This run uses the IHP SG13G2 PDK with a modified .lib file. The gates' delay, capacitance and power values were changed, so the results differ from those of the original IHP SG13G2. The other PDK files (.lef, .gds, wire RC) are unchanged.

<file path="src/rtl/calc_key_ctrl.sv">
// Calculator keypad front-end: builds two decimal operands plus an operator, drives the ALU, shows the result.
// Build option CALC_CHAIN_EN: '+'/'-' pressed after a result continues the calculation from that result.
module calc_key_ctrl #(
    parameter int WIDTH      = 16,
    parameter int MAX_DIGITS = 4,
    parameter int ALU_LAT    = 1
) (
    input  logic             clk,
    input  logic             rst,
    input  logic             key_valid,
    input  logic [3:0]       key_code,
    output logic             key_ready,
    output logic [WIDTH-1:0] num1,
    output logic [WIDTH-1:0] num2,
    output logic             op,
    input  logic [WIDTH-1:0] res,
    input  logic             isValid,
    output logic [WIDTH-1:0] display,
    output logic             busy,
    output logic             done,
    output logic             err
);

    typedef enum logic [1:0] {ENTER_A, ENTER_B, EXEC, SHOW} state_e;

    localparam logic [3:0] KEY_PLUS  = 4'd10;
    localparam logic [3:0] KEY_MINUS = 4'd11;
    localparam logic [3:0] KEY_EQ    = 4'd12;
    localparam logic [3:0] KEY_CLR   = 4'd13;

    localparam int CNT_W = $clog2(MAX_DIGITS + 1);
    localparam int LAT_W = $clog2(ALU_LAT + 1);
    localparam logic [CNT_W-1:0] MAX_CNT    = CNT_W'(MAX_DIGITS);
    localparam logic [LAT_W-1:0] LAT_SAMPLE = LAT_W'(ALU_LAT - 1);
    localparam logic [LAT_W-1:0] LAT_LAST   = LAT_W'(ALU_LAT);

    state_e             state_q, state_d;
    logic [WIDTH-1:0]   num1_q, num1_d;
    logic [WIDTH-1:0]   num2_q, num2_d;
    logic               op_q, op_d;
    logic [WIDTH-1:0]   display_q, display_d;
    logic               err_q, err_d;
    logic               done_q, done_d;
    logic [CNT_W-1:0]   cnt_q, cnt_d;
    logic [LAT_W-1:0]   lat_q, lat_d;
    logic [WIDTH-1:0]   res_cap_q, res_cap_d;
    logic               vld_cap_q, vld_cap_d;

    logic               key_fire;
    logic               is_digit;
    logic               is_opkey;
    logic               is_eq;
    logic               is_clr;
    logic               digit_room;
    logic [WIDTH-1:0]   acc_out;

    // Decimal shift-in at WIDTH+4 bits, truncated back to the operand width.
    function automatic logic [WIDTH-1:0] acc_digit(input logic [WIDTH-1:0] acc,
                                                   input logic [3:0]       digit);
        logic [WIDTH+3:0] wide;
        wide = {4'b0000, acc} * (WIDTH+4)'(10) + {{WIDTH{1'b0}}, digit};
        return wide[WIDTH-1:0];
    endfunction

    always_comb begin
        key_fire   = key_valid && key_ready;
        is_digit   = key_code <= 4'd9;
        is_opkey   = (key_code == KEY_PLUS) || (key_code == KEY_MINUS);
        is_eq      = key_code == KEY_EQ;
        is_clr     = key_code == KEY_CLR;
        digit_room = cnt_q < MAX_CNT;
        acc_out    = acc_digit((state_q == ENTER_B) ? num2_q : num1_q, key_code);
    end

    // NOTE: sequential state uses non-blocking assignments so every flop samples pre-edge values.
    always_ff @(posedge clk) begin
        if (rst) begin
            state_q <= ENTER_A;
        end else begin
            state_q <= state_d;
        end
    end

    always_comb begin
        state_d = state_q;
        case (state_q)
            ENTER_A: if (key_fire && is_opkey) state_d = ENTER_B;
            ENTER_B: if (key_fire && is_eq)    state_d = EXEC;
            EXEC:    if (lat_q == LAT_LAST)    state_d = SHOW;
            SHOW: begin
                if (key_fire && is_digit)   state_d = ENTER_A;
                else if (key_fire && is_eq) state_d = EXEC;
`ifdef CALC_CHAIN_EN
                else if (key_fire && is_opkey) state_d = ENTER_B;
`endif
            end
            default: state_d = ENTER_A;
        endcase
        // key_fire is never set in EXEC, so clear cannot abort a calculation.
        if (key_fire && is_clr) state_d = ENTER_A;
    end

    always_comb begin
        busy      = state_q == EXEC;
        key_ready = state_q != EXEC;
        num1      = num1_q;
        num2      = num2_q;
        op        = op_q;
        display   = display_q;
        err       = err_q;
        done      = done_q;
    end

    // NOTE: every next-state value gets a default first, so no path can infer a latch.
    always_comb begin
        num1_d    = num1_q;
        num2_d    = num2_q;
        op_d      = op_q;
        display_d = display_q;
        err_d     = err_q;
        done_d    = 1'b0;
        cnt_d     = cnt_q;
        lat_d     = '0;
        res_cap_d = res_cap_q;
        vld_cap_d = vld_cap_q;

        if (key_fire) err_d = 1'b0;

        case (state_q)
            ENTER_A: begin
                if (key_fire && is_digit && digit_room) begin
                    num1_d    = acc_out;
                    display_d = acc_out;
                    cnt_d     = cnt_q + 1'b1;
                end else if (key_fire && is_opkey) begin
                    op_d   = key_code == KEY_MINUS;
                    num2_d = '0;
                    cnt_d  = '0;
                end
            end
            ENTER_B: begin
                if (key_fire && is_digit && digit_room) begin
                    num2_d    = acc_out;
                    display_d = acc_out;
                    cnt_d     = cnt_q + 1'b1;
                end else if (key_fire && is_opkey && cnt_q == '0) begin
                    op_d = key_code == KEY_MINUS;
                end
            end
            EXEC: begin
                if (lat_q != LAT_LAST) lat_d = lat_q + 1'b1;
                if (lat_q == LAT_SAMPLE) begin
                    res_cap_d = res;
                    vld_cap_d = isValid;
                end
                if (lat_q == LAT_LAST) begin
                    display_d = vld_cap_q ? res_cap_q : '0;
                    err_d     = !vld_cap_q;
                    done_d    = 1'b1;
                end
            end
            SHOW: begin
                if (key_fire && is_digit) begin
                    num1_d    = {{(WIDTH-4){1'b0}}, key_code};
                    num2_d    = '0;
                    display_d = {{(WIDTH-4){1'b0}}, key_code};
                    cnt_d     = CNT_W'(1);
                end
`ifdef CALC_CHAIN_EN
                else if (key_fire && is_opkey) begin
                    // A failed result must not leak into the next operand.
                    num1_d = err_q ? '0 : display_q;
                    num2_d = '0;
                    op_d   = key_code == KEY_MINUS;
                    cnt_d  = '0;
                end
`endif
            end
            default: ;
        endcase

        if (key_fire && is_clr) begin
            num1_d    = '0;
            num2_d    = '0;
            op_d      = 1'b0;
            display_d = '0;
            err_d     = 1'b0;
            cnt_d     = '0;
        end
    end

    always_ff @(posedge clk) begin
        if (rst) begin
            num1_q    <= '0;
            num2_q    <= '0;
            op_q      <= 1'b0;
            display_q <= '0;
            err_q     <= 1'b0;
            done_q    <= 1'b0;
            cnt_q     <= '0;
            lat_q     <= '0;
            res_cap_q <= '0;
            vld_cap_q <= 1'b0;
        end else begin
            num1_q    <= num1_d;
            num2_q    <= num2_d;
            op_q      <= op_d;
            display_q <= display_d;
            err_q     <= err_d;
            done_q    <= done_d;
            cnt_q     <= cnt_d;
            lat_q     <= lat_d;
            res_cap_q <= res_cap_d;
            vld_cap_q <= vld_cap_d;
        end
    end

endmodule

</file>
<file path="config.mk">
export PLATFORM = ihp-sg13g2
export DESIGN_NAME = calc_key_ctrl
export DESIGN_NICKNAME = d
export VERILOG_FILES = /design/src/rtl/calc_key_ctrl.sv
export SDC_FILE = /design/constraint.sdc
export NUM_CORES = 1
export LEC_CHECK = 0
export ABC_CLOCK_PERIOD_IN_PS = 2600
export BUFFER_PORTS_ARGS = -buffer_cell sg13g2_buf_2
export CAP_MARGIN = 5
export CORE_UTILIZATION = 30
export DETAILED_ROUTE_END_ITERATION = 10
export GPL_ROUTABILITY_DRIVEN = 0
export HOLD_SLACK_MARGIN = 0.1
export LIB_FILES = /design/modified/sg13g2_stdcell_typ_1p20V_25C.lib
export SETUP_SLACK_MARGIN = 0.5
export SLEW_MARGIN = 20
export SYNTH_ARGS = -nofsm -noshare
export SYNTH_HDL_FRONTEND = slang
export SYNTH_SLANG_ARGS = --single-unit
</file>
<file path="constraint.sdc">
create_clock -name clk -period 2.6 [get_ports clk]
set_input_delay 0 -clock clk [delete_from_list [all_inputs] [get_ports clk]]
set_output_delay 0 -clock clk [all_outputs]
set_load 0.05 [all_outputs]
</file>
<file path="ihp-sg13g2_excerpts/config.mk">
# Excerpt of ihp-sg13g2/config.mk
# The design's config.mk overrides what is set with ?=.
export DONT_USE_CELLS += \
sg13g2_lgcp_1 \
sg13g2_sighold \
sg13g2_slgcp_1 \
sg13g2_dfrbp_2
export CORE_MARGIN ?= 17.5
export PLACE_DENSITY ?= 0.65
export MIN_ROUTING_LAYER    ?= Metal2
export MAX_ROUTING_LAYER    ?= Metal5
</file>
<file path="ihp-sg13g2_excerpts/tech.lef">
# Excerpt of ihp-sg13g2/lef/sg13g2_tech.lef
LAYER Metal2
  TYPE ROUTING ;
  DIRECTION VERTICAL ;
  PITCH 0.48 ;
  WIDTH 0.20 ;
END Metal2
LAYER Metal3
  TYPE ROUTING ;
  DIRECTION HORIZONTAL ;
  PITCH 0.42 ;
  WIDTH 0.20 ;
END Metal3
LAYER Metal4
  TYPE ROUTING ;
  DIRECTION VERTICAL ;
  PITCH 0.48 ;
  WIDTH 0.20 ;
END Metal4
LAYER Metal5
  TYPE ROUTING ;
  DIRECTION HORIZONTAL ;
  PITCH 0.42 ;
  WIDTH 0.20 ;
END Metal5
# Excerpt of ihp-sg13g2/lef/sg13g2_stdcell.lef
SITE CoreSite
  CLASS CORE ;
  SIZE 0.48 BY 3.78 ;
END CoreSite
</file>
<file path="ihp-sg13g2_excerpts/setRC.tcl">
# Excerpt of ihp-sg13g2/setRC.tcl
# kohm/um and pF/um, for estimates until the routed wires are extracted.
set_layer_rc -layer Metal2 -resistance 2.53519E-03 -capacitance 1.69121E-04
set_layer_rc -layer Metal3 -resistance 1.54329E-03 -capacitance 1.82832E-04
set_layer_rc -layer Metal4 -resistance 6.31424E-04 -capacitance 1.66454E-04
set_layer_rc -layer Metal5 -resistance 6.84051E-04 -capacitance 8.57431E-05
set_wire_rc -signal -resistance 2.07259E-03 -capacitance 1.73072E-04
set_wire_rc -clock -resistance 2.48603E-03 -capacitance 1.44812E-04
</file>
<file path="ihp-sg13g2_excerpts/modified/cells.lib">
/* Modified .lib (not the original IHP SG13G2 values) */
/* An excerpt, not the whole library; the values are the modified ones that the flow read. It holds,
   for a selection of cell families, the type with the most instances after synthesis (run 1). It
   also covers part of the worst setup path after layout (run 1). Delay tables are given for some
   arcs of that path, cut to the rows and columns near its slews and loads. Of an arc's conditions,
   only those that set its delay on the path are kept. The other tables are samples, cut to their
   first index points. Everything else is left out. */
/* /design/modified/sg13g2_stdcell_typ_1p20V_25C.lib (modified) */
library (sg13g2_stdcell_typ_1p20V_25C) {
  delay_model : table_lookup;
  capacitive_load_unit (1,pf);
  leakage_power_unit : "1pW";
  time_unit : "1ns";
  voltage_unit : "1V";
  input_threshold_pct_fall : 50;
  input_threshold_pct_rise : 50;
  nom_voltage : 1.2;
  output_threshold_pct_fall : 50;
  output_threshold_pct_rise : 50;
  slew_lower_threshold_pct_fall : 20;
  slew_lower_threshold_pct_rise : 20;
  slew_upper_threshold_pct_fall : 80;
  slew_upper_threshold_pct_rise : 80;
  power_lut_template (POWER_7x7ds1) {
    variable_1 : input_transition_time;
    variable_2 : total_output_net_capacitance;
  }
  lu_table_template (TIMING_DELAY_7x7ds1) {
    variable_1 : input_net_transition;
    variable_2 : total_output_net_capacitance;
  }
  power_lut_template (passive_POWER_7x1ds1) {
    variable_1 : input_transition_time;
  }
  cell (sg13g2_a21oi_1) {
    area : 9.072;
    cell_leakage_power : 56.0937;
    pin (Y) {
      direction : "output";
      function : "!((A1*A2)+B1)";
      internal_power () {
        related_pin : "B1";
        rise_power (POWER_7x7ds1) {
          index_1 ("0.0186, 0.0966, 0.174");
          index_2 ("0.001, 0.0234, 0.039");
          values ( \
            "0.00244731, 0.00293559, 0.00289055", \
            "0.00238244, 0.00266401, 0.00271643", \
            "0.00255049, 0.00258047, 0.00264541" \
          );
        }
      }
    }
    pin (A1) {
      direction : "input";
      capacitance : 0.00289336;
    }
    pin (A2) {
      direction : "input";
      capacitance : 0.00292751;
    }
    pin (B1) {
      direction : "input";
      capacitance : 0.00276316;
    }
  }
  cell (sg13g2_a221oi_1) {
    area : 14.5152;
    pin (Y) {
      direction : "output";
      function : "!((A1*A2)+(B1*B2)+C1)";
      timing () {
        related_pin : "B2";
        timing_sense : negative_unate;
        timing_type : combinational;
        when : "(A1 * !A2 * B1 * !C1)";
        cell_rise (TIMING_DELAY_7x7ds1) {
          index_1 ("0.0186, 0.0966");
          index_2 ("0.001, 0.0234");
          values ( \
            "0.0611815, 0.174933", \
            "0.0776722, 0.192426" \
          );
        }
      }
    }
    pin (A1) {
      direction : "input";
      capacitance : 0.00284789;
    }
    pin (A2) {
      direction : "input";
      capacitance : 0.00288237;
    }
    pin (B1) {
      direction : "input";
      capacitance : 0.00280755;
    }
    pin (B2) {
      direction : "input";
      capacitance : 0.00289977;
    }
    pin (C1) {
      direction : "input";
      capacitance : 0.00274166;
    }
  }
  cell (sg13g2_and2_1) {
    area : 9.072;
    cell_leakage_power : 56.4201;
    pin (X) {
      direction : "output";
      function : "(A*B)";
    }
    pin (A) {
      direction : "input";
      capacitance : 0.00254256;
    }
    pin (B) {
      direction : "input";
      capacitance : 0.00253612;
    }
  }
  cell (sg13g2_and4_1) {
    area : 14.5152;
    pin (X) {
      direction : "output";
      function : "(A*B*C*D)";
      timing () {
        related_pin : "A";
        timing_sense : positive_unate;
        timing_type : combinational;
        cell_rise (TIMING_DELAY_7x7ds1) {
          index_1 ("0.0966, 0.174");
          index_2 ("0.001, 0.0234, 0.039");
          values ( \
            "0.093509, 0.147818, 0.177385", \
            "0.109476, 0.164382, 0.194145" \
          );
        }
      }
    }
    pin (A) {
      direction : "input";
      capacitance : 0.00236977;
    }
    pin (B) {
      direction : "input";
      capacitance : 0.00249579;
    }
    pin (C) {
      direction : "input";
      capacitance : 0.00249119;
    }
    pin (D) {
      direction : "input";
      capacitance : 0.00249915;
    }
  }
  cell (sg13g2_buf_1) {
    area : 7.2576;
    cell_leakage_power : 60.6744;
    pin (X) {
      direction : "output";
      function : "A";
    }
    pin (A) {
      direction : "input";
      capacitance : 0.00219549;
    }
  }
  cell (sg13g2_buf_2) {
    area : 9.072;
    pin (X) {
      direction : "output";
      function : "A";
      timing () {
        related_pin : "A";
        timing_sense : positive_unate;
        timing_type : combinational;
        cell_fall (TIMING_DELAY_7x7ds1) {
          index_1 ("0.0186, 0.0966, 0.174");
          index_2 ("0.001, 0.0468");
          values ( \
            "0.0323553, 0.064961", \
            "0.0515842, 0.084879", \
            "0.0642265, 0.0985307" \
          );
        }
      }
    }
    pin (A) {
      direction : "input";
      capacitance : 0.00254068;
    }
  }
  cell (sg13g2_dfrbpq_1) {
    area : 48.9888;
    cell_leakage_power : 408.413;
    pin (Q) {
      direction : "output";
      function : "IQ";
      timing () {
        related_pin : "CLK";
        timing_sense : non_unate;
        timing_type : rising_edge;
        cell_fall (TIMING_DELAY_7x7ds1) {
          index_1 ("0.0186, 0.0966, 0.174");
          index_2 ("0.001, 0.0234");
          values ( \
            "0.0817711, 0.110833", \
            "0.101704, 0.130832", \
            "0.115104, 0.144217" \
          );
        }
      }
    }
    pin (CLK) {
      direction : "input";
      capacitance : 0.00207726;
      internal_power () {
        rise_power (passive_POWER_7x1ds1) {
          index_1 ("0.0186, 0.0966");
          values ( \
            "0.00806416, 0.00778216" \
          );
        }
      }
    }
    pin (D) {
      direction : "input";
      capacitance : 0.00106471;
    }
    pin (RESET_B) {
      direction : "input";
      capacitance : 0.00381499;
    }
    ff (IQ,IQN) {
      clear : "RESET_B'";
      clocked_on : "CLK";
      next_state : "D";
    }
  }
  cell (sg13g2_inv_1) {
    area : 5.4432;
    cell_leakage_power : 25.8313;
    pin (Y) {
      direction : "output";
      function : "!(A)";
      timing () {
        related_pin : "A";
        timing_sense : negative_unate;
        timing_type : combinational;
        cell_rise (TIMING_DELAY_7x7ds1) {
          index_1 ("0.0186, 0.0966");
          index_2 ("0.001, 0.0234");
          values ( \
            "0.0106936, 0.0441464", \
            "0.0207134, 0.0662371" \
          );
        }
      }
    }
    pin (A) {
      direction : "input";
      capacitance : 0.00249468;
    }
  }
  cell (sg13g2_mux2_1) {
    area : 18.144;
    cell_leakage_power : 130.56;
    pin (X) {
      direction : "output";
      function : "(!S*A0)+(S*A1)";
      timing () {
        related_pin : "S";
        timing_sense : negative_unate;
        timing_type : combinational;
        when : "(A0 * !A1)";
        cell_fall (TIMING_DELAY_7x7ds1) {
          index_1 ("0.0966, 0.174, 0.3294");
          index_2 ("0.001, 0.0234, 0.039");
          values ( \
            "0.149633, 0.207057, 0.238594", \
            "0.168141, 0.225463, 0.257129", \
            "0.19469, 0.252094, 0.283673" \
          );
        }
      }
      internal_power () {
        related_pin : "S";
        rise_power (POWER_7x7ds1) {
          index_1 ("0.0186, 0.0966, 0.174");
          index_2 ("0.001, 0.0234");
          values ( \
            "0.00580913, 0.00605272", \
            "0.00575068, 0.00598191", \
            "0.00573071, 0.00591663" \
          );
        }
      }
    }
    pin (A0) {
      direction : "input";
      capacitance : 0.00283616;
    }
    pin (A1) {
      direction : "input";
      capacitance : 0.0029423;
    }
    pin (S) {
      direction : "input";
      capacitance : 0.00515132;
    }
  }
  cell (sg13g2_nand2_1) {
    area : 7.2576;
    cell_leakage_power : 60.1217;
    pin (Y) {
      direction : "output";
      function : "!(A*B)";
    }
    pin (A) {
      direction : "input";
      capacitance : 0.00274163;
    }
    pin (B) {
      direction : "input";
      capacitance : 0.00282921;
    }
  }
  cell (sg13g2_nand2b_1) {
    area : 9.072;
    pin (Y) {
      direction : "output";
      function : "!(!A_N*B)";
      timing () {
        related_pin : "B";
        timing_sense : negative_unate;
        timing_type : combinational;
        cell_rise (TIMING_DELAY_7x7ds1) {
          index_1 ("0.0186, 0.0966");
          index_2 ("0.0234, 0.039");
          values ( \
            "0.0660557, 0.097755", \
            "0.0976944, 0.130182" \
          );
        }
      }
    }
    pin (A_N) {
      direction : "input";
      capacitance : 0.00213007;
    }
    pin (B) {
      direction : "input";
      capacitance : 0.0028741;
    }
  }
  cell (sg13g2_nor2_1) {
    area : 7.2576;
    cell_leakage_power : 44.7787;
    pin (Y) {
      direction : "output";
      function : "!(A+B)";
      timing () {
        related_pin : "A";
        timing_sense : negative_unate;
        timing_type : combinational;
        cell_rise (TIMING_DELAY_7x7ds1) {
          index_1 ("0.0186, 0.0966, 0.174");
          index_2 ("0.001, 0.0234");
          values ( \
            "0.0276856, 0.114125", \
            "0.043303, 0.134666", \
            "0.0517889, 0.152589" \
          );
        }
      }
    }
    pin (A) {
      direction : "input";
      capacitance : 0.00258458;
    }
    pin (B) {
      direction : "input";
      capacitance : 0.0024812;
    }
  }
  cell (sg13g2_o21ai_1) {
    area : 9.072;
    cell_leakage_power : 78.5168;
    pin (Y) {
      direction : "output";
      function : "!((A1+A2)*B1)";
      timing () {
        related_pin : "A1";
        timing_sense : negative_unate;
        timing_type : combinational;
        cell_rise (TIMING_DELAY_7x7ds1) {
          index_1 ("0.0186, 0.0966, 0.174");
          index_2 ("0.001, 0.0234");
          values ( \
            "0.0487943, 0.163248", \
            "0.0696043, 0.186903", \
            "0.0831353, 0.207148" \
          );
        }
      }
    }
    pin (A1) {
      direction : "input";
      capacitance : 0.00370871;
    }
    pin (A2) {
      direction : "input";
      capacitance : 0.00367466;
    }
    pin (B1) {
      direction : "input";
      capacitance : 0.00353059;
    }
  }
  cell (sg13g2_or3_1) {
    area : 12.7008;
    cell_leakage_power : 71.9346;
    pin (X) {
      direction : "output";
      function : "(A+B+C)";
      timing () {
        related_pin : "A";
        timing_sense : positive_unate;
        timing_type : combinational;
        cell_rise (TIMING_DELAY_7x7ds1) {
          index_1 ("0.0186, 0.0966, 0.174");
          index_2 ("0.001, 0.0234");
          values ( \
            "0.0374427, 0.0766743", \
            "0.0611564, 0.100617", \
            "0.0772786, 0.117372" \
          );
        }
      }
    }
    pin (A) {
      direction : "input";
      capacitance : 0.00191973;
    }
    pin (B) {
      direction : "input";
      capacitance : 0.00187045;
    }
    pin (C) {
      direction : "input";
      capacitance : 0.00177828;
    }
  }
  cell (sg13g2_tiehi) {
    area : 7.2576;
    cell_leakage_power : 28.4524;
    pin (L_HI) {
      direction : "output";
      function : "1";
    }
  }
  cell (sg13g2_xnor2_1) {
    area : 14.5152;
    cell_leakage_power : 97.3835;
    pin (Y) {
      direction : "output";
      function : "!(A^B)";
      timing () {
        related_pin : "A";
        timing_sense : non_unate;
        timing_type : combinational;
        cell_rise (TIMING_DELAY_7x7ds1) {
          index_1 ("0.0186, 0.0966, 0.174");
          index_2 ("0.001, 0.0234, 0.039");
          values ( \
            "0.041885, 0.14354, 0.212787", \
            "0.0630921, 0.168309, 0.237837", \
            "0.0762663, 0.189703, 0.259831" \
          );
        }
      }
    }
    pin (A) {
      direction : "input";
      capacitance : 0.0047223;
    }
    pin (B) {
      direction : "input";
      capacitance : 0.00427418;
    }
  }
}
</file>
# results with the modified .lib
### Use of the excerpt's cells after synthesis (run 1)

Instances and area
* nand2_1: count 91, area 660.4 um^2
* nor2_1: count 76, area 551.6 um^2
* dfrbpq_1: count 74, area 3625.2 um^2
* a21oi_1: count 73, area 662.3 um^2
* buf_1: count 65, area 471.7 um^2
* mux2_1: count 37, area 671.3 um^2
* o21ai_1: count 35, area 317.5 um^2
* xnor2_1: count 34, area 493.5 um^2
* a221oi_1: count 22, area 319.3 um^2
* inv_1: count 21, area 114.3 um^2
* and2_1: count 19, area 172.4 um^2
* nand2b_1: count 11, area 99.8 um^2
* or3_1: count 10, area 127.0 um^2
* buf_2: count 7, area 63.5 um^2
* and4_1: count 6, area 87.1 um^2
* tiehi: count 1, area 7.3 um^2
* types not in the excerpt (16): count 191, area 2089.2 um^2
* all cells: count 773, area 10533.4 um^2

### Cell delays on the worst setup path of the routed design (run 1)

Extracted parasitics: loads include the wires, and delays are computed at the effective capacitance, not at the whole load.

* path type: reg-to-reg
* launch clock arrival: 0.1395 ns

Arcs
* dfrbpq_1: arc CLK->Q, transitions rise->fall, wire delay to the input 0.0000 ns, input transition 0.0120 ns, load 0.0137 pF, cell delay 0.0965 ns, arrival at the output 0.2360 ns
* buf_1: arc A->X, transitions fall->fall, wire delay to the input 0.0000 ns, input transition 0.0267 ns, load 0.0283 pF, cell delay 0.0646 ns, arrival at the output 0.3007 ns
* buf_1: arc A->X, transitions fall->fall, wire delay to the input 0.0002 ns, input transition 0.0495 ns, load 0.0280 pF, cell delay 0.0697 ns, arrival at the output 0.3707 ns
* nand2b_1: arc B->Y, transitions fall->rise, wire delay to the input 0.0002 ns, input transition 0.0491 ns, load 0.0234 pF, cell delay 0.0783 ns, arrival at the output 0.4492 ns
* buf_4: arc A->X, transitions rise->rise, wire delay to the input 0.0004 ns, input transition 0.0790 ns, load 0.0421 pF, cell delay 0.0723 ns, arrival at the output 0.5219 ns
* buf_1: arc A->X, transitions rise->rise, wire delay to the input 0.0008 ns, input transition 0.0308 ns, load 0.0354 pF, cell delay 0.0815 ns, arrival at the output 0.6042 ns
* buf_1: arc A->X, transitions rise->rise, wire delay to the input 0.0004 ns, input transition 0.0794 ns, load 0.0289 pF, cell delay 0.0830 ns, arrival at the output 0.6876 ns
* buf_1: arc A->X, transitions rise->rise, wire delay to the input 0.0005 ns, input transition 0.0656 ns, load 0.0362 pF, cell delay 0.0907 ns, arrival at the output 0.7788 ns
* buf_1: arc A->X, transitions rise->rise, wire delay to the input 0.0004 ns, input transition 0.0811 ns, load 0.0464 pF, cell delay 0.1090 ns, arrival at the output 0.8882 ns
* mux2_1: arc S->X, transitions rise->fall, wire delay to the input 0.0009 ns, input transition 0.1027 ns, load 0.0280 pF, cell delay 0.2173 ns, arrival at the output 1.1065 ns
* a21o_1: arc A1->X, transitions fall->fall, wire delay to the input 0.0004 ns, input transition 0.0903 ns, load 0.0038 pF, cell delay 0.0727 ns, arrival at the output 1.1796 ns
* a221oi_1: arc B2->Y, transitions fall->rise, wire delay to the input 0.0000 ns, input transition 0.0167 ns, load 0.0134 pF, cell delay 0.1237 ns, arrival at the output 1.3033 ns
* and4_1: arc A->X, transitions rise->rise, wire delay to the input 0.0002 ns, input transition 0.1288 ns, load 0.0043 pF, cell delay 0.1082 ns, arrival at the output 1.4117 ns
* a221oi_1: arc B2->Y, transitions rise->fall, wire delay to the input 0.0000 ns, input transition 0.0290 ns, load 0.0176 pF, cell delay 0.0710 ns, arrival at the output 1.4828 ns
* xnor2_1: arc A->Y, transitions fall->rise, wire delay to the input 0.0002 ns, input transition 0.0868 ns, load 0.0097 pF, cell delay 0.1011 ns, arrival at the output 1.5842 ns
* nand4_1: arc B->Y, transitions rise->fall, wire delay to the input 0.0001 ns, input transition 0.0898 ns, load 0.0034 pF, cell delay 0.0834 ns, arrival at the output 1.6676 ns
* buf_2: arc A->X, transitions fall->fall, wire delay to the input 0.0000 ns, input transition 0.0655 ns, load 0.0227 pF, cell delay 0.0593 ns, arrival at the output 1.7269 ns
* xnor2_1: arc B->Y, transitions fall->fall, wire delay to the input 0.0005 ns, input transition 0.0251 ns, load 0.0149 pF, cell delay 0.1011 ns, arrival at the output 1.8285 ns
* nand2b_1: arc A_N->Y, transitions fall->fall, wire delay to the input 0.0001 ns, input transition 0.0972 ns, load 0.0043 pF, cell delay 0.0798 ns, arrival at the output 1.9084 ns
* a221oi_1: arc B1->Y, transitions fall->rise, wire delay to the input 0.0000 ns, input transition 0.0324 ns, load 0.0020 pF, cell delay 0.0623 ns, arrival at the output 1.9707 ns

* arrival: 1.9707 ns
* required time: 2.6745 ns
* path slack: 0.7037 ns

# results with the modified .lib
==> results of run 1 <==
## state kept, by name (all words and copies together), names as in the netlist
signal,count
done,1
op,1
num2,16
res_cap_q,16
display,16
num1,16
err,1
vld_cap_q,1
state_q,2
lat_q,1
cnt_q,3
## report_power, final
group	internal, mW	total (mW)	switching [mW]
combinational	0.128	0.342	0.215
clock	0.994	1.35	0.351
sequential	1.16	1.18	0.0183
## path summary, 6_finish.rpt
check / from / end / cells past startpoint
worst max-delay path: state_q[0] / display[14] / 19
worst min-delay path: rst / res_cap_q[0] / 3
worst max register to register: state_q[0] / display[14] / 19
worst min register to register: res_cap_q[8] / res_cap_q[8] / 2
## kinds of logic (layout without fill, tap and decap cells)
kind of cell	Yosys count	count (layout)
compound gates	163	163
xor+xnor	53	53
other cells	1	74
simple gates	344	344
mux	37	37
flops	74	74
buf+inv	101	215
## layout make-up
cell class                 count  area, sq um
tie                           74        537.1
fill                        2283        21830
clock buffer                  23        792.9
multi-input combinational    597         6100
inverter                      21        114.3
sequential                    74         3625
timing repair buffer         171         1588
## worst max-delay path, delay by kind of cell (launching register included)
| kind | cells | cell delay [ns] |
|---|---|---|
| AO/OA/AOI/OAI | 4 | 0.32 |
| XOR/XNOR | 2 | 0.20 |
| buffers and inverters | 8 | 0.62 |
| flip-flops | 1 | 0.10 |
| multiplexers | 1 | 0.22 |
| AND/OR/NAND/NOR | 4 | 0.35 |
## per-stage QoR
step,cell area (sq um),hold WS (ns),power (mW)
3_5_place_dp,11570,0.08527,1.503
5_1_grt,12760,0.1237,2.966
3_3_place_gp,11570,0.08382,1.500
2_1_floorplan,11060,0.05700,1.409
4_1_cts,12730,0.1165,2.885
6_report,12760,0.1299,2.867
## cell usage after synthesis (all sizes together), types with 11 or more instances
| cell type | n | area (sq um) |
|---|---|---|
| and2 | 19 | 172.4 |
| nor2b | 27 | 248.6 |
| a221oi | 22 | 319.3 |
| mux2 | 37 | 671.3 |
| xor2 | 19 | 275.8 |
| o21ai | 35 | 317.5 |
| dfrbpq | 74 | 3625 |
| buf | 80 | 687.7 |
| a21oi | 73 | 662.3 |
| nor3 | 34 | 308.4 |
| a22oi | 26 | 282.1 |
| nor2 | 76 | 551.6 |
| nand2 | 91 | 660.4 |
| xnor2 | 34 | 493.5 |
| nand3 | 34 | 308.4 |
| nand2b | 11 | 99.79 |
| inv | 21 | 114.3 |
## timing repair
action,4_1_cts,5_1_grt
hold buffers,22,0
endpoints found under the setup margin,0,5
setup buffers,0,4
hold endpoints to repair,33,0
## layer usage
layer	wire length (microns)	global-route usage [%]	vias to the layer above
Metal2	12500	15.83	2572
Metal1	-	-	3019
Metal3	10450	10.28	128
Metal4	758	0	4
Metal5	40	0	-
==> insert_results.sql, run 1 <==
INSERT INTO impl_metrics (metric_group, metric, value, unit) VALUES
('synth', 'ys_seq_elements', '74', ''),
('critical_path', 'worst_path_most_repeated_cell', 'buf_1', ''),
('layout', 'core_occupancy_in_the_finished_layout', '36.89', '%'),
('drt', 'routedWlPerCell', '24.75', 'microns'),
('critical_path', 'cpPeakStageDelay', '0.22', 'ns'),
('synth', 'post_synth_num_cell_types', '32', ''),
('timing', 'worst_slew_pin_slew', '0.2740', 'ns'),
('layout', 'flow.area_growth_from_synthesis', '21.10', '%'),
('critical_path', 'crit_type', 'reg -> reg', ''),
('synth', 'post_synthesis_mux_area_share', '6.373', '%'),
('layout', 'final_nets', '980', ''),
('drt', 'drc', '0', ''),
('clock_network', 'clock_path_buffers', '2', ''),
('critical_path', 'reg2reg_slack', '0.70', 'ns'),
('clock_network', 'htree_levels', '4', ''),
('timing', 'max_slew_margin', '89.07', '%'),
('drt', 'drt-total-wl', '23760', 'microns'),
('run', 'max-cap-violations', '0', ''),
('run_status', 'violations', 'fanout limit', ''),
('timing', 'timing_hold_violations_final', '0', ''),
('synth', 'postSynthCellCount', '773', ''),
('synth', 'synthXorXnorAreaFrac', '7.303', '%'),
('timing', 'timing.fmax', '527.4', 'MHz'),
('place', 'numPlacedInstances', '911', ''),
('drt', 'first_pass_iters', '4', ''),
('layout', 'mostFrequentLayoutCells', '91 x nand2_1, 77 x buf_1, 77 x buf_2', ''),
('global_routing', 'first_global_vias', '5772', ''),
('critical_path', 'critPathArrivalTime', '1.97', 'ns'),
('synth', 'mappedNetlistArea', '10530', 'sq um'),
('drt', 'vias', '5723', ''),
('critical_path', 'critPathRequiredTime', '2.67', 'ns'),
('place', 'place_worst_setup_slack', '0.5679', 'ns'),
('timing', 'min_period_over_period', '72.93', '%'),
('place', 'dp_hpwl', '18820', 'microns'),
('timing', 'clock-skew-final', '0.006243', 'ns'),
('floorplan', 'initial_utilization', '30.46', '%'),
('floorplan', 'rows', '49', ''),
('timing', 'setup-violations-final', '0', ''),
('floorplan', 'pin_count', '77', ''),
('layout', 'fin_cells', '960', ''),
('global_routing', 'grt_start_max_net_pins', '17', ''),
('clock_network', 'cts_made_buffers', '17', ''),
('timing', 'post-route-min-period', '1.896', 'ns'),
('power_and_ir_drop', 'power_density', '224.7', 'nW/um^2'),
('timing', 'layout_setup_ws', '0.7037', 'ns'),
('clock_network', 'tritoncts', 'built', ''),
('critical_path', 'worst_path_max_delay_cell', 'mux2_1', ''),
('synth', 'synth-compound-area-share', '15.86', '%'),
('critical_path', 'critical_path.max_fanout', '8', ''),
('critical_path', 'worst_setup_path_end_kind', 'flop', ''),
('hold_path', 'hold_path_class', 'in -> reg', ''),
('timing', 'fanout_violations', '1', ''),
('global_routing', 'antenna_found_initial', '0', ''),
('timing', 'final_max_slew_viol_count', '0', ''),
('layout', 'post_route_cells_drive_above_1_share', '10.10', '%'),
('drt', 'drt-vias-per-instance', '5.961', ''),
('timing', 'tns', '0', 'ns'),
('run_status', 'run_status', 'finished with violations', ''),
('critical_path', 'cp_cell_sequence', 'buf_1 -> buf_1 -> nand2b_1 -> buf_4 -> buf_1 -> buf_1 -> buf_1 -> buf_1 -> mux2_1 -> a21o_1 -> a221oi_1 -> and4_1 -> a221oi_1 -> xnor2_1 -> nand4_1 -> buf_2 -> xnor2_1 -> nand2b_1 -> a221oi_1', ''),
('synth', 'yosys_warnings', '1', ''),
('floorplan', 'core_area', '34580', 'sq um'),
('clock_network', 'worst_setup_hold_path_clk_slew', '0.01', 'ns'),
('synth', 'post_synth_top_flop', 'dfrbpq_1', ''),
('synth', 'synth_comb_area_leader', 'simple AND/OR/NAND/NOR gates', ''),
('floorplan', 'fp.dieW', '222.4', 'microns'),
('floorplan', 'fp.dieArea', '49460', 'sq um'),
('global_routing', 'globalRoute.totalOverflow', '0', ''),
('place', 'place.port_buffers', '76', ''),
('layout', 'layout_commonest_cell', 'nand2_1', ''),
('global_routing', 'grt_first_pass_wirelength', '37080', 'microns'),
('clock_network', 'insertion_delay_to_the_later_sink_of_the_worst_skew_pair', '0.14', 'ns');
(Power assumes the default switching activity.)
==> inputs of run 2 (changes only) <==
- ABC_AREA: unset -> 1
- ABC_CLOCK_PERIOD_IN_PS: 2600 -> 1800
- clock period: 2.6 -> 1.8 ns (I/O delays scaled with it)
# results with the modified .lib
==> run 2 against run 1 <==
The run still ends with fanout limit unresolved. Cell count fell by 14%. Utilization grew 3.7 points. Clock skew up 0.0034 ns. Synthesized cell count down 23%. Sequential power is 45% higher. Via count decreased by 24%. Worst hold slack better by 0.017 ns. Critical path depth is 5 higher. Flip-flop and latch count unchanged. Register-to-register slack worse by 0.16 ns. Clock power is 44% higher.
==> insert_results.sql, run 2 <==
INSERT INTO impl_metrics (metric_group, metric, value, unit) VALUES
('run_status', 'run_status', 'finished with violations', ''),
('run_status', 'violations', 'fanout limit', ''),
('timing', 'worst_slew_pin_slew', '0.2856', 'ns'),
('synth', 'yosys_warnings', '1', ''),
('drt', 'antenna_violating_nets_post_route', '0', ''),
('layout', 'insertedDiodeCount', '0', ''),
('power_and_ir_drop', 'comb_power_share', '13.2', '%'),
('place', 'place_worst_setup_slack', '0.4162', 'ns'),
('global_routing', 'first_global_vias', '4447', ''),
('timing', 'layout_setup_ws', '0.5446', 'ns'),
('synth', 'yosys.cell_count.top_type', 'nor2_1', ''),
('timing', 'min_period_over_period', '69.74', '%'),
('floorplan', 'rows', '43', ''),
('synth', 'post_synthesis_mux_area_share', '0', '%'),
('global_routing', 'grt_start_max_net_pins', '17', ''),
('timing', 'timing_hold_violations_final', '0', ''),
('floorplan', 'tap_cells', '0', ''),
('floorplan', 'core_area', '26990', 'sq um'),
('drt', 'detail_route.iter0.violations', '206', ''),
('layout', 'mostFrequentLayoutCells', '142 x nor2_1, 84 x buf_2, 74 x tiehi', ''),
('clock_network', 'ctsRootBufferMaster', 'buf_8', ''),
('place', 'dp_hpwl', '13820', 'microns'),
('synth', 'synth_top_area_cell', 'dfrbpq_1', ''),
('clock_network', 'insertion_delay_to_the_later_sink_of_the_worst_skew_pair', '0.14', 'ns'),
('drt', 'dr_wl_metal4', '376', 'microns'),
('layout', 'final_nets', '847', ''),
('timing', 'timing.fmax', '796.6', 'MHz'),
('layout', 'flow.area_growth_from_synthesis', '31.76', '%'),
('synth', 'postSynthCellCount', '597', ''),
('timing', 'tns', '0', 'ns'),
('synth', 'synth_comb_area_leader', 'simple AND/OR/NAND/NOR gates', ''),
('global_routing', 'grt.total_usage', '5.963', '%'),
('synth', 'synth_simple_gate_area_share', '29.91', '%'),
('power_and_ir_drop', 'power_density', '384.4', 'nW/um^2'),
('drt', 'routedWlPerCell', '21.56', 'microns'),
('drt', 'first_pass_iters', '4', ''),
('synth', 'synthXorXnorAreaFrac', '5.243', '%'),
('floorplan', 'fp.dieW', '201.4', 'microns'),
('floorplan', 'fp.dieArea', '40560', 'sq um'),
('layout', 'layout_commonest_cell', 'nor2_1', ''),
('floorplan', 'pin_count', '77', ''),
('clock_network', 'htree_levels', '4', ''),
('timing', 'setup-violations-final', '0', ''),
('power_and_ir_drop', 'sw_pwr', '0.8715', 'mW'),
('critical_path', 'crit_type', 'reg -> reg', ''),
('synth', 'post_synth_num_cell_types', '29', ''),
('clock_network', 'clock_path_buffers', '2', ''),
('critical_path', 'worstSetupStartpointType', 'flop', ''),
('global_routing', 'globalRoute.totalOverflow', '0', ''),
('timing', 'fanout_violations', '1', ''),
('timing', 'final_max_slew_viol_count', '0', ''),
('global_routing', 'antenna_found_initial', '0', ''),
('power_and_ir_drop', 'power.share.switching', '20.72', '%'),
('timing', 'unrepaired_setup_endpoints_after_global_routing', 'yes', ''),
('power_and_ir_drop', 'power.leakage', '534.3', 'nW'),
('synth', 'ys_seq_elements', '74', ''),
('synth', 'yosys-top-cells-area', 'dfrbpq_1 44%, nor2_1 13%, a21oi_1 6.1%', ''),
('layout', 'post_route_cells_drive_above_1_share', '20.31', '%'),
('clock_network', 'tritoncts', 'built', ''),
('timing', 'clock-skew-final', '0.009693', 'ns'),
('run', 'max-cap-violations', '0', ''),
('hold_path', 'hold_path_class', 'in -> reg', ''),
('global_routing', 'grt_first_pass_wirelength', '27270', 'microns'),
('drt', 'drt-total-wl', '17830', 'microns'),
('synth', 'synth_top_area_share', '43.65', '%'),
('power_and_ir_drop', 'vdd_ir_drop_max', '0.01187', 'V'),
('power_and_ir_drop', 'cellInternalPower', '3.334', 'mW'),
('power_and_ir_drop', 'clockPowerShare', '46.2', '%'),
('floorplan', 'floorplan.die.height', '201.4', 'microns'),
('critical_path', 'worst_setup_path_end_kind', 'flop', ''),
('synth', 'post_synth_top_flop', 'dfrbpq_1', ''),
('power_and_ir_drop', 'share_seq_of_total_power', '40.6', '%'),
('synth', 'mappedNetlistArea', '8306', 'sq um'),
('critical_path', 'critPathArrivalTime', '1.33', 'ns'),
('drt', 'routed-wl-metal3', '8012', 'microns'),
('critical_path', 'critPathRequiredTime', '1.88', 'ns'),
('synth', 'synthTopCellsByCount', '152 x nor2_1, 74 x dfrbpq_1, 57 x inv_1', ''),
('clock_network', 'cts_made_buffers', '17', ''),
('timing', 'max_slew_margin', '88.61', '%'),
('synth', 'synth-compound-area-share', '13.05', '%'),
('drt', 'drc', '0', ''),
('floorplan', 'initial_utilization', '30.77', '%'),
('drt', 'drt-vias-per-instance', '5.294', ''),
('timing', 'post-route-min-period', '1.255', 'ns'),
('clock_network', 'numClockSinks', '74', ''),
('place', 'place.port_buffers', '76', ''),
('clock_network', 'worst_setup_hold_path_clk_slew', '0.01', 'ns'),
('drt', 'metal2_length', '9373', 'microns'),
('synth', 'ys_seq_area_share', '43.65', '%'),
('critical_path', 'critical_path.max_fanout', '7', ''),
('synth', 'synth.avg_cell_area', '13.91', 'sq um'),
('drt', 'vias', '4378', '');
[run 2: per-layer routing]
layer | track usage, % | vias up | share of wire, %
Metal3 | 9.992 | 59 | 45
Metal4 | 0.07721 | 9 | 2.1
Metal5 | 0 | - | 0.36
Metal2 | 14.18 | 1925 | 53
Metal1 | - | 2385 | -
[run 2: worst max-delay path, stage by stage, from the launching register on]
cell	delay [ns]
dfrbpq_2	0.12
inv_8	0.01
nor2_2	0.08
buf_8	0.05
nor2_2	0.02
inv_1	0.01
nand2_1	0.06
nor2_2	0.05
nor2_2	0.03
nor2b_2	0.06
a21oi_2	0.04
xnor2_1	0.07
inv_1	0.03
nor3_2	0.09
nand2_2	0.05
nor2b_2	0.05
nand2_2	0.04
nor2_2	0.05
nand2_2	0.05
nor2_2	0.05
nor2b_2	0.07
buf_1	0.04
nand2_2	0.04
nand3_1	0.03
a21oi_1	0.03
[run 2: final timing paths]
kind | start | end | slack [ns] | cells after the start
max reg2reg | state_q[0] | display[15] | 0.54 | 24
max | state_q[0] | display[15] | 0.54 | 24
min | rst | res_cap_q[1] | 0.15 | 3
min reg2reg | display[1] | display[1] | 0.15 | 2
[run 2: cells by family after synthesis]
group	Yosys count
compound gates	106
buf+inv	87
flops	74
simple gates	299
other cells	1
xor+xnor	30
[run 2: layout make-up]
cell class / instances / area, sq um
inverters: 59 / 344.7
repair buffers: 162 / 1569
clock buffers: 23 / 792.9
tie cells: 74 / 537.1
multi-input cells: 435 / 4072
fillers: 1737 / 16050
flip-flops and latches: 74 / 3629
[run 2: power groups by stage]
stage	Sequential [mW]	Clock (mW)	Combinational (mW)
6_report	1.71	1.94	0.557
5_1_grt	1.71	2.03	0.617
4_1_cts	1.71	1.98	0.532
3_5_place_dp	1.71	0	0.489
3_3_place_gp	1.71	0	0.483
2_1_floorplan	1.78	0	0.284
[run 2: per-stage QoR]
stage / power [mW] / cell area (sq um) / util, % / instances / hold WS [ns]
finish: 4.207 / 10940 / 40.54 / 827 / 0.1464
global route: 4.360 / 10940 / 40.54 / 827 / 0.1401
CTS: 4.220 / 10670 / 39.53 / 802 / 0.1342
detailed placement: 2.204 / 9422 / 34.90 / 749 / 0.09787
global placement: 2.198 / 9422 / 34.90 / 749 / 0.09275
floorplan: 2.065 / 8836 / - / 670 / 0.06194
[run 2: timing repair]
action / 4_1_cts / 5_1_grt
endpoints found under the hold margin: 34 / 0
resized for setup: 6 / 22
setup buffers: 6 / 25
pin swaps: 3 / 21
endpoints found under the setup margin: 14 / 18
hold buffers: 24 / 0
==> inputs of run 3 (changes only) <==
- ABC_CLOCK_PERIOD_IN_PS: 1800 -> 1200
- clock period: 1.8 -> 1.2 ns (I/O delays scaled with it)
# results with the modified .lib
==> run 3 against run 2 <==
The run ends with fanout limit, setup timing unresolved. Cell area rose by 18%. Critical path type unchanged. Sequential power rose by 50%. Critical endpoint is now display[4]. Setup slack got worse by 0.61 ns.
==> insert_results.sql, run 3 (synthesized netlist as in run 2, its figures left out) <==
INSERT INTO impl_metrics (metric_group, metric, value, unit) VALUES
('run_status', 'run_status', 'finished with violations', ''),
('run_status', 'violations', 'fanout limit, setup timing', ''),
('timing', 'layout_setup_ws', '-0.06074', 'ns'),
('clock_network', 'ctsRootBufferMaster', 'buf_8', ''),
('timing', 'final_max_slew_viol_count', '0', ''),
('timing', 'setup-violations-final', '29', ''),
('floorplan', 'fp.dieW', '201.4', 'microns'),
('critical_path', 'cpPeakStageDelay', '0.12', 'ns'),
('global_routing', 'first_global_vias', '4972', ''),
('critical_path', 'crit_type', 'reg -> reg', ''),
('layout', 'nFillCells', '1578', ''),
('critical_path', 'critPathArrivalTime', '1.34', 'ns'),
('layout', 'mostFrequentLayoutCells', '138 x buf_1, 136 x buf_2, 106 x nor2_1', ''),
('power_and_ir_drop', 'cellInternalPower', '5.320', 'mW'),
('floorplan', 'rows', '43', ''),
('critical_path', 'timing.rr.start', 'state_q[0]', ''),
('layout', 'layout.area.seq', '3631', 'sq um'),
('floorplan', 'fp.dieArea', '40560', 'sq um'),
('power_and_ir_drop', 'power_density', '528.6', 'nW/um^2'),
('power_and_ir_drop', 'share_seq_of_total_power', '37.7', '%'),
('clock_network', 'numClockSinks', '74', ''),
('floorplan', 'initial_utilization', '30.77', '%'),
('layout', 'final_nets', '990', ''),
('timing', 'worst_slew_pin_slew', '0.1203', 'ns'),
('place', 'place.port_buffers', '76', ''),
('layout', 'layout_commonest_cell', 'buf_1', ''),
('timing', 'timing.fmax', '793.2', 'MHz'),
('floorplan', 'floorplan.die.height', '201.4', 'microns'),
('place', 'dp_hpwl', '14590', 'microns'),
('clock_network', 'htree_levels', '4', ''),
('global_routing', 'grt.total_usage', '6.888', '%'),
('drt', 'drc', '0', ''),
('floorplan', 'pin_count', '77', ''),
('power_and_ir_drop', 'power.share.switching', '21.79', '%'),
('run', 'max-cap-violations', '0', ''),
('critical_path', 'critPathRequiredTime', '1.28', 'ns'),
('hold_path', 'hold_path_class', 'in -> reg', ''),
('timing', 'clock-skew-final', '0.003214', 'ns'),
('global_routing', 'globalRoute.totalOverflow', '0', ''),
('floorplan', 'core_area', '26990', 'sq um'),
('drt', 'drt-total-wl', '21620', 'microns'),
('critical_path', 'critical_path.max_fanout', '4', ''),
('critical_path', 'worstSetupStartpointType', 'flop', ''),
('clock_network', 'insertion_delay_to_the_later_sink_of_the_worst_skew_pair', '0.14', 'ns'),
('drt', 'antenna_violating_nets_post_route', '0', ''),
('timing', 'max_slew_margin', '95.20', '%'),
('drt', 'vias', '5078', ''),
('timing', 'min_period_over_period', '105.1', '%'),
('timing', 'unrepaired_setup_endpoints_after_global_routing', 'yes', ''),
('power_and_ir_drop', 'power.leakage', '497.0', 'nW'),
('place', 'place_worst_setup_slack', '-0.03760', 'ns'),
('power_and_ir_drop', 'comb_power_share', '17.7', '%'),
('power_and_ir_drop', 'clockPowerShare', '44.7', '%'),
('clock_network', 'tritoncts', 'built', ''),
('critical_path', 'timing.critical_path.from', 'state_q[0]', ''),
('timing', 'timing_hold_violations_final', '0', ''),
('clock_network', 'clock_path_buffers', '2', ''),
('layout', 'multi_input_comb_area', '4422', 'sq um'),
('floorplan', 'tap_cells', '0', ''),
('clock_network', 'cts_made_buffers', '17', ''),
('hold_path', 'hold_path.startpoint', 'res[8]', ''),
('drt', 'routedWlPerCell', '22.11', 'microns'),
('timing', 'fanout_violations', '1', ''),
('drt', 'dr_wl_metal4', '998', 'microns'),
('critical_path', 'worst_setup_path_end_kind', 'flop', ''),
('critical_path', 'worst_path_max_delay_cell', 'dfrbpq_2', ''),
('power_and_ir_drop', 'report.power.total', '6.803', 'mW'),
('drt', 'top_sig_layer', 'Metal4', ''),
('layout', 'post_route_cells_drive_above_1_share', '33.03', '%'),
('global_routing', 'grt_start_max_net_pins', '17', ''),
('drt', 'detail_route.iter0.violations', '252', ''),
('power_and_ir_drop', 'vdd_ir_drop_max', '0.01030', 'V'),
('clock_network', 'worst_setup_hold_path_clk_slew', '0.01', 'ns'),
('global_routing', 'antenna_found_initial', '0', ''),
('layout', 'flow.area_growth_from_synthesis', '54.94', '%'),
('power_and_ir_drop', 'sw_pwr', '1.483', 'mW'),
('drt', 'routed-wl-metal3', '8970', 'microns'),
('layout', 'insertedDiodeCount', '0', ''),
('global_routing', 'grt_first_pass_wirelength', '31670', 'microns'),
('timing', 'post-route-min-period', '1.261', 'ns'),
('drt', 'metal2_length', '11650', 'microns'),
('drt', 'first_pass_iters', '4', ''),
('drt', 'drt-vias-per-instance', '5.192', ''),
('critical_path', 'worst_path_most_repeated_cell', 'buf_1', '');
-- run 3: cell types whose count changed in the layout (fill, tap and decap cells not counted), moves of 8 or more --
| cell | change |
|---|---|
| nand2_1 | -10 |
| nor2_2 | +36 |
| nor3_2 | +9 |
| buf_8 | +12 |
| a21oi_1 | -10 |
| nand2_2 | +10 |
| buf_2 | +52 |
| nor2_1 | -36 |
| a21oi_2 | +10 |
| nor2b_1 | -8 |
| nor3_1 | -9 |
| buf_1 | +80 |
| nor2b_2 | +8 |
-- run 3: worst paths after layout --
path / slack (ns) / cells after the start / endpoint
worst max-delay path: -0.06 / 28 / display[4]
worst min-delay path: 0.15 / 4 / res_cap_q[8]
worst max register to register: -0.06 / 28 / display[4]
worst min register to register: 0.15 / 2 / display[13]
-- run 3: repair_timing --
action	in CTS	in global routing
pin swaps	42	59
setup buffers	102	42
hold endpoints to repair	36	0
endpoints found under the setup margin	65	71
gates resized for setup	60	129
hold buffers	25	0
cloned	0	0
-- run 3: area by class of cell --
type / instances / area share [%]
flip-flops and latches: 74 / 28.21
clock buffers: 31 / 6.612
inverters: 59 / 3.003
repair buffers: 305 / 23.64
multi-input cells: 435 / 34.36
tie cells: 74 / 4.173
-- run 3: metal layers --
metal   track usage [%]  up-vias
Metal2            17.27     2241
Metal4           0.2537        0
Metal3            10.72      152
Metal5                0        -
Metal1                -     2685
-- run 3: worst max-delay path, delay by kind of cell, from the launching register on --
family                 cells  cell delay, ns
buffers and inverters     17            0.55
AND/OR/NAND/NOR            7            0.26
XOR/XNOR                   2            0.16
flip-flops                 1            0.12
AO/OA/AOI/OAI              2            0.10
-- run 3: power groups by stage --
stage	clock [mW]	sequential, mW	combinational, mW
final	3.04	2.56	1.20
after global routing	3.20	2.57	1.30
after CTS	3.10	2.56	0.997
after detailed placement	0	2.57	0.761
after global placement	0	2.57	0.757
after floorplan	0	2.67	0.428
-- run 3: metrics by stage --
stage          util (%)  cell area, sq um  std cells  hold WS [ns]  TNS [ns]
6_report          47.67             12870        978        0.1501   -0.9254
5_1_grt           47.67             12870        978        0.1405    -3.544
4_1_cts           44.15             11920        936        0.1390         0
3_5_place_dp      35.88              9685        778       0.09970   -0.1721
3_3_place_gp      35.88              9685        778        0.1008  -0.09205
2_1_floorplan         -              8851        670       0.06194         0
